<file path="config.mk">
export PLATFORM = ihp-sg13g2
export DESIGN_NAME = tug_bar_flat
export DESIGN_NICKNAME = d
export VERILOG_FILES = /design/src/rtl/tug_bar_if.sv /design/src/rtl/tug_bar.sv /design/src/flat_wrapper.sv
export SDC_FILE = /design/constraint.sdc
export NUM_CORES = 1
export LEC_CHECK = 0
export BUFFER_PORTS_ARGS = -buffer_cell sg13g2_buf_4
export CAP_MARGIN = 20
export CELL_PAD_IN_SITES_DETAIL_PLACEMENT = 0
export CELL_PAD_IN_SITES_GLOBAL_PLACEMENT = 1
export CORE_AREA = 20 20 83 86
export CTS_CLUSTER_DIAMETER = 40
export DETAILED_ROUTE_END_ITERATION = 8
export DIE_AREA = 0 0 103 106
export PLACE_DENSITY = 0.77
export SLEW_MARGIN = 20
export SYNTH_ARGS = -nofsm -noshare
export SYNTH_HDL_FRONTEND = slang
export SYNTH_SLANG_ARGS = --single-unit
</file>
<file path="constraint.sdc">
create_clock -name clk -period 2.3 [get_ports clk]
set_input_delay 0 -clock clk [delete_from_list [all_inputs] [get_ports clk]]
set_output_delay 0 -clock clk [all_outputs]
set_load 0.03 [all_outputs]
</file>
<file path="src/rtl/tug_bar_if.sv">
// tug_bar_if: groups the player keys, round control and the display/score
// outputs of the tug-of-war game into one bundle.
//   L, R      - left/right player keys (levels, synchronous to clk)
//   start     - new-round request (level)
//   lights    - playfield, bit NUM_LIGHTS-1 is the leftmost light
//   winner    - 00 none, 10 left, 01 right
//   score_l/r - per-player saturating win counters
// Modports: master drives keys/start (player side), slave is the game.
interface tug_bar_if #(
  parameter int NUM_LIGHTS = 9,
  parameter int SCORE_W    = 3
);
  logic                  L;
  logic                  R;
  logic                  start;
  logic [NUM_LIGHTS-1:0] lights;
  logic [1:0]            winner;
  logic [SCORE_W-1:0]    score_l;
  logic [SCORE_W-1:0]    score_r;

  modport master (
    output L, R, start,
    input  lights, winner, score_l, score_r
  );

  modport slave (
    input  L, R, start,
    output lights, winner, score_l, score_r
  );
endinterface

</file>
<file path="src/rtl/tug_bar.sv">
// tug_bar: two-player tug-of-war game. A lit dot starts in the centre of the
// playfield; each left key press pulls it one place left, each right press
// one place right. Pressing while the dot sits on your own end wins the round.
// Ports:
//   clk   - system clock, all state changes on the rising edge
//   reset - asynchronous, active-low reset (clears scores too)
//   bus   - tug_bar_if slave: L, R, start in; lights, winner, scores out
module tug_bar #(
  parameter int NUM_LIGHTS = 9,
  parameter int SCORE_W    = 3
) (
  input  logic      clk,
  input  logic      reset,
  tug_bar_if.slave  bus
);

  localparam int POS_W = $clog2(NUM_LIGHTS);
  localparam logic [POS_W-1:0] CENTRE = POS_W'((NUM_LIGHTS - 1) / 2);
  localparam logic [POS_W-1:0] MAXPOS = POS_W'(NUM_LIGHTS - 1);

  typedef enum logic {PLAY, WIN} state_t;

  state_t             state_q, state_d;
  logic [POS_W-1:0]   pos_q, pos_d;
  logic [1:0]         winner_q, winner_d;
  logic [SCORE_W-1:0] score_l_q, score_l_d;
  logic [SCORE_W-1:0] score_r_q, score_r_d;
  logic               prevL_q, prevR_q;

  logic pressL;
  logic pressR;

  // A press is a rising level; holding a key therefore counts only once.
  assign pressL = bus.L & ~prevL_q;
  assign pressR = bus.R & ~prevR_q;

  // State registers. The previous-level registers track the keys on every
  // edge regardless of game state so a key held across a restart is ignored.
  always_ff @(posedge clk or negedge reset) begin
    if (!reset) begin
      state_q   <= PLAY;
      pos_q     <= CENTRE;
      winner_q  <= 2'b00;
      score_l_q <= '0;
      score_r_q <= '0;
      prevL_q   <= 1'b0;
      prevR_q   <= 1'b0;
    end else begin
      state_q   <= state_d;
      pos_q     <= pos_d;
      winner_q  <= winner_d;
      score_l_q <= score_l_d;
      score_r_q <= score_r_d;
      prevL_q   <= bus.L;
      prevR_q   <= bus.R;
    end
  end

  // Next-state logic. start beats any press on the same edge; simultaneous
  // presses cancel out. A winning press leaves pos where it is.
  always_comb begin
    state_d   = state_q;
    pos_d     = pos_q;
    winner_d  = winner_q;
    score_l_d = score_l_q;
    score_r_d = score_r_q;

    if (bus.start) begin
      state_d  = PLAY;
      pos_d    = CENTRE;
      winner_d = 2'b00;
    end else if (state_q == PLAY) begin
      if (pressL && !pressR) begin
        if (pos_q == MAXPOS) begin
          state_d  = WIN;
          winner_d = 2'b10;
          if (score_l_q != '1) begin
            score_l_d = score_l_q + 1'b1;
          end
        end else begin
          pos_d = pos_q + 1'b1;
        end
      end else if (pressR && !pressL) begin
        if (pos_q == '0) begin
          state_d  = WIN;
          winner_d = 2'b01;
          if (score_r_q != '1) begin
            score_r_d = score_r_q + 1'b1;
          end
        end else begin
          pos_d = pos_q - 1'b1;
        end
      end
    end
  end

  // Display: a single dot while playing, dark once someone has won.
  always_comb begin
    bus.lights = '0;
    if (state_q == PLAY) begin
      bus.lights = NUM_LIGHTS'(1) << pos_q;
    end
  end

  assign bus.winner  = winner_q;
  assign bus.score_l = score_l_q;
  assign bus.score_r = score_r_q;

endmodule

</file>
<file path="src/flat_wrapper.sv">
// flat-port wrapper written by rule: the top's interface ports become plain ports
module tug_bar_flat 
#(
  parameter int NUM_LIGHTS = 9,
  parameter int SCORE_W    = 3
)
  (clk, reset, bus_L, bus_R, bus_start, bus_lights, bus_winner, bus_score_l, bus_score_r);
  tug_bar_if #(.NUM_LIGHTS(NUM_LIGHTS), .SCORE_W(SCORE_W)) bus_i ();
  input  logic clk;
  input  logic reset;
  input wire logic [$bits(bus_i.L)-1:0] bus_L;
  input wire logic [$bits(bus_i.R)-1:0] bus_R;
  input wire logic [$bits(bus_i.start)-1:0] bus_start;
  output wire logic [$bits(bus_i.lights)-1:0] bus_lights;
  output wire logic [$bits(bus_i.winner)-1:0] bus_winner;
  output wire logic [$bits(bus_i.score_l)-1:0] bus_score_l;
  output wire logic [$bits(bus_i.score_r)-1:0] bus_score_r;
  assign bus_i.L = bus_L;
  assign bus_i.R = bus_R;
  assign bus_i.start = bus_start;
  assign bus_lights = bus_i.lights;
  assign bus_winner = bus_i.winner;
  assign bus_score_l = bus_i.score_l;
  assign bus_score_r = bus_i.score_r;
  tug_bar #(.NUM_LIGHTS(NUM_LIGHTS), .SCORE_W(SCORE_W)) u_core (.clk(clk), .reset(reset), .bus(bus_i));
endmodule
</file>
==> implementation parameters <==
Parameter                              Value

Run status
  Run status ... finished clean

Routing
  DR pass1 iterations ... 2
  DRT iter0 DRCs ... 61
  Antenna violation net count after detailed routing ... 0
  Avg Vias per Cell ... 5.57
  Number of DRC violations after detailed routing ... 0
  Vias after detailed routing ... 713
  Wire length after detailed routing ... 2780 µm
  Average wire per cell in the routed design ... 21.7 µm

Power and ir drop
  Switch Pwr ... 0.154 mW
  Pwr dens ... 341 nW/µm²
  Part of the power in registers ... 0.621
  Largest voltage drop on the vdd net ... 0.00263 V
  Part of the total power dissipated in combinational logic ... 0.222
  Cell Int Power ... 0.493 mW
  Clk network pwr share ... 0.157
  Leakage ... 126 nW
  Fraction of power spent switching nets ... 0.238

Cells and area
  Number of nets in the final layout ... 134
  Fill cells ... 235
  Inserted Diodes ... 0
  Finished Layout Cells ... 128
  Combined area of the multi-input logic cells ... 688 µm²
  Register area ... 735 µm²
  Area Overhead vs Synth ... 26.1%
  Final core utilization ... 0.503
  Fraction of layout instances using a drive strength above 1 ... 0.211

STA
  Worst slew margin relative to its limit ... 0.899
  Final Setup Violations ... 0
  Pins over their fanout limit ... 0
  Setup repair after global routing missed its margin ... no
  Slew of the pin with the lowest slew margin ... 0.254 ns
  Final critical-path required period ... 1.26 ns
  Number of slew-limit violations in the final report ... 0
  Max frequency ... 793 MHz
  Final-layout setup total negative slack ... 0 ns
  Share of the clock period used by the worst path ... 0.548
  Post-route worst setup slack ... 1.04 ns
  Final hold violation count ... 0
  Clk_skew ... 0.00784 ns

Setup path
  Critical Setup Path Class ... reg -> reg
  Start of the worst register-to-register path ... u_core.pos_q[0]$_DFFE_PN0P_
  Element type at the critical path end ... flop
  Worst path required time ... 2.37 ns
  Worst-path fanout max ... 6
  CP startpoint kind ... flop
  Cell count of the worst reg-to-reg path ... 5
  Endpoint of the worst register-to-register path ... u_core.bus.score_r[1]$_DFFE_PN0P_
  Arrival time at the worst endpoint ... 1.33 ns
  Worst R2R Setup Slack ... 1.04 ns

Placed design
  Count of port buffers added during placement ... 21
  Global placement routability congestion ... 0.470
  Placed insts ... 119
  HPWL Detailed ... 2190 µm
  Pre-CTS setup slack ... 1.07 ns

Global routing
  Via count of the first global-routing pass ... 736
  Antenna violations before repair ... 0
  Maximum number of pins on one net before global-route repair ... 9
  All-layer global routing usage ... 0.0389
  First-pass GRT wire length ... 4470 µm
  Residual overflow from global routing ... 0

Die
  Tapcells inserted ... 0
  Y dimension of the die ... 106 µm
  Starting density of the core ... 0.399
  Die width ... 103 µm
  Std cell rows ... 16
  I/O pin count ... 22
  Die footprint ... 10900 µm²
  Core Footprint ... 3770 µm²

Logic synthesis
  Share of synthesized area occupied by flip-flops and latches ... 0.488
  Library cells used by synthesis ... 23
  Netlist area before placement ... 1510 µm²
  Cell accounting for the most synthesized area ... sg13g2_dfrbpq_1
  Number of register bits inferred by synthesis ... 15
  Synth Instances ... 97
  Most repeated cell in the gate-level netlist after synthesis ... sg13g2_nor2_1
  Largest cells by area after synthesis ... sg13g2_dfrbpq_1 (49%), sg13g2_nor2_1 (7.7%), sg13g2_a21oi_1 (6.6%), sg13g2_mux2_1 (4.8%), sg13g2_nand2b_1 (4.2%)
  Post-synthesis area per instance ... 15.5 µm²
  Top cells by count, synth ... sg13g2_nor2_1 (16), sg13g2_dfrbpq_1 (15), sg13g2_a21oi_1 (11), sg13g2_inv_1 (8), sg13g2_nand2_1 (8)
  Count of synthesis-stage warnings from yosys ... 1
  Leading register cell type out of synthesis ... sg13g2_dfrbpq_1
  Share of the synthesized area in the top cell type ... 0.488
  Number of nets in the synthesized netlist ... 102

Clock network
  Insertion delay of the later-clocked pin in the worst-skew pair ... 0.19 ns
  Clock edge transition at the registers on the reported setup and hold paths ... 0.05 ns
  Clock Sinks ... 15
  Post-CTS Hold Buffers ... 3
  TritonCTS clock tree ... built
  Cell at the root of the clock tree ... sg13g2_buf_2
  Clock H-tree levels ... 2
  CTS Buf Count ... 5
  Postcts setup bufs ... 0
  Post-cts gate resize count ... 0
  Maximum clock insertion buffer count ... 2

Flow run
  Maximum Capacitance Violations ... 0

Hold path
  Class of the most critical hold timing path ... in -> async
per-stage QoR:
stage	hold WS [ns]	total power, mW	instance area, µm²
floorplan	0.0322	0.494	1510
global placement	0.0997	0.549	1800
detailed placement	0.101	0.550	1800
CTS	0.0203	0.653	1900
global route	0.00371	0.678	1900
finish	0.0247	0.647	1900
layer usage:
metal   part of all wire  wire, µm  global-route usage  up-vias
Metal1                 -         -                   -      398
Metal2              0.60      1680               0.106      311
Metal5                 0         0                   0        -
Metal4            0.0057        16                   0        0
Metal3              0.39      1090              0.0573        4
critical path, cell delays in order (launching register included):
cell and delay, ns:
sg13g2_dfrbpq_1 0.22, sg13g2_buf_1 0.14, sg13g2_or3_1 0.23, sg13g2_or4_1 0.28, sg13g2_nor3_2 0.11, sg13g2_mux2_1 0.17
worst max path at each step:
stage	from	to	slack, ns	cells after the start
after floorplan	u_core.pos_q[0]$_DFFE_PN0P_	u_core.bus.score_r[1]$_DFFE_PN0P_	1.23	5
after global placement	u_core.pos_q[1]$_DFFE_PN0P_	u_core.bus.score_l[1]$_DFFE_PN0P_	1.08	6
after detailed placement	u_core.pos_q[0]$_DFFE_PN0P_	u_core.bus.score_r[1]$_DFFE_PN0P_	1.07	5
after CTS	u_core.pos_q[0]$_DFFE_PN0P_	u_core.bus.score_r[1]$_DFFE_PN0P_	1.05	5
after global routing	u_core.pos_q[1]$_DFFE_PN0P_	u_core.pos_q[3]$_DFFE_PN0P_	0.89	6
final	u_core.pos_q[0]$_DFFE_PN0P_	u_core.bus.score_r[1]$_DFFE_PN0P_	1.04	5
cell usage in the layout (no fill, tap or decap), drive strengths merged:
cell type,Yosys,final
nand4,1,1
a21o,1,1
a21oi,11,11
inv,8,9
nor2,16,16
xnor2,1,1
buf,3,30
nand2b,7,7
xor2,1,1
dlygate4sd3,0,3
dfrbpq,15,15
o21ai,2,2
nand2,8,8
a221oi,2,2
or3,3,3
nor2b,3,3
and2,1,1
nand3,4,4
or4,1,1
nor3,5,5
mux2,4,4
layout make-up:
| class | instances | share of cell area |
|---|---|---|
| Clock buffer | 5 | 0.0239 |
| Clock inverter | 1 | 0.00287 |
| Inverter | 8 | 0.0229 |
| Multi-Input combinational cell | 71 | 0.362 |
| Sequential cell | 15 | 0.387 |
| Timing Repair Buffer | 28 | 0.202 |
logic make-up (layout without fill, tap and decap cells):
group / count (synthesis) / after routing / share of synthesized area
AOI/OAI and AO/OA: 16 / 16 / 0.106
DFF: 15 / 15 / 0.488
xor gates and xnor gates: 2 / 2 / 0.0193
and+or+nand+nor: 49 / 49 / 0.283
muxes: 4 / 4 / 0.0482
buffers and inverters: 11 / 42 / 0.0554
power groups by stage:
| stage | registers, mW | logic [mW] | clock network, mW |
|---|---|---|---|
| floorplan | 0.416 | 0.0783 | 0 |
| global placement | 0.406 | 0.143 | 0 |
| detailed placement | 0.407 | 0.143 | 0 |
| CTS | 0.402 | 0.146 | 0.105 |
| global route | 0.405 | 0.157 | 0.116 |
| finish | 0.402 | 0.144 | 0.102 |
sequential cells by signal, summed over array words and instances (netlist names):
signal,flops
u_core.bus.winner,2
u_core.state_q,1
u_core.bus.score_r,3
u_core.pos_q,4
u_core.prevL_q,1
u_core.bus.score_l,3
u_core.prevR_q,1
(Power assumes the default switching activity.)
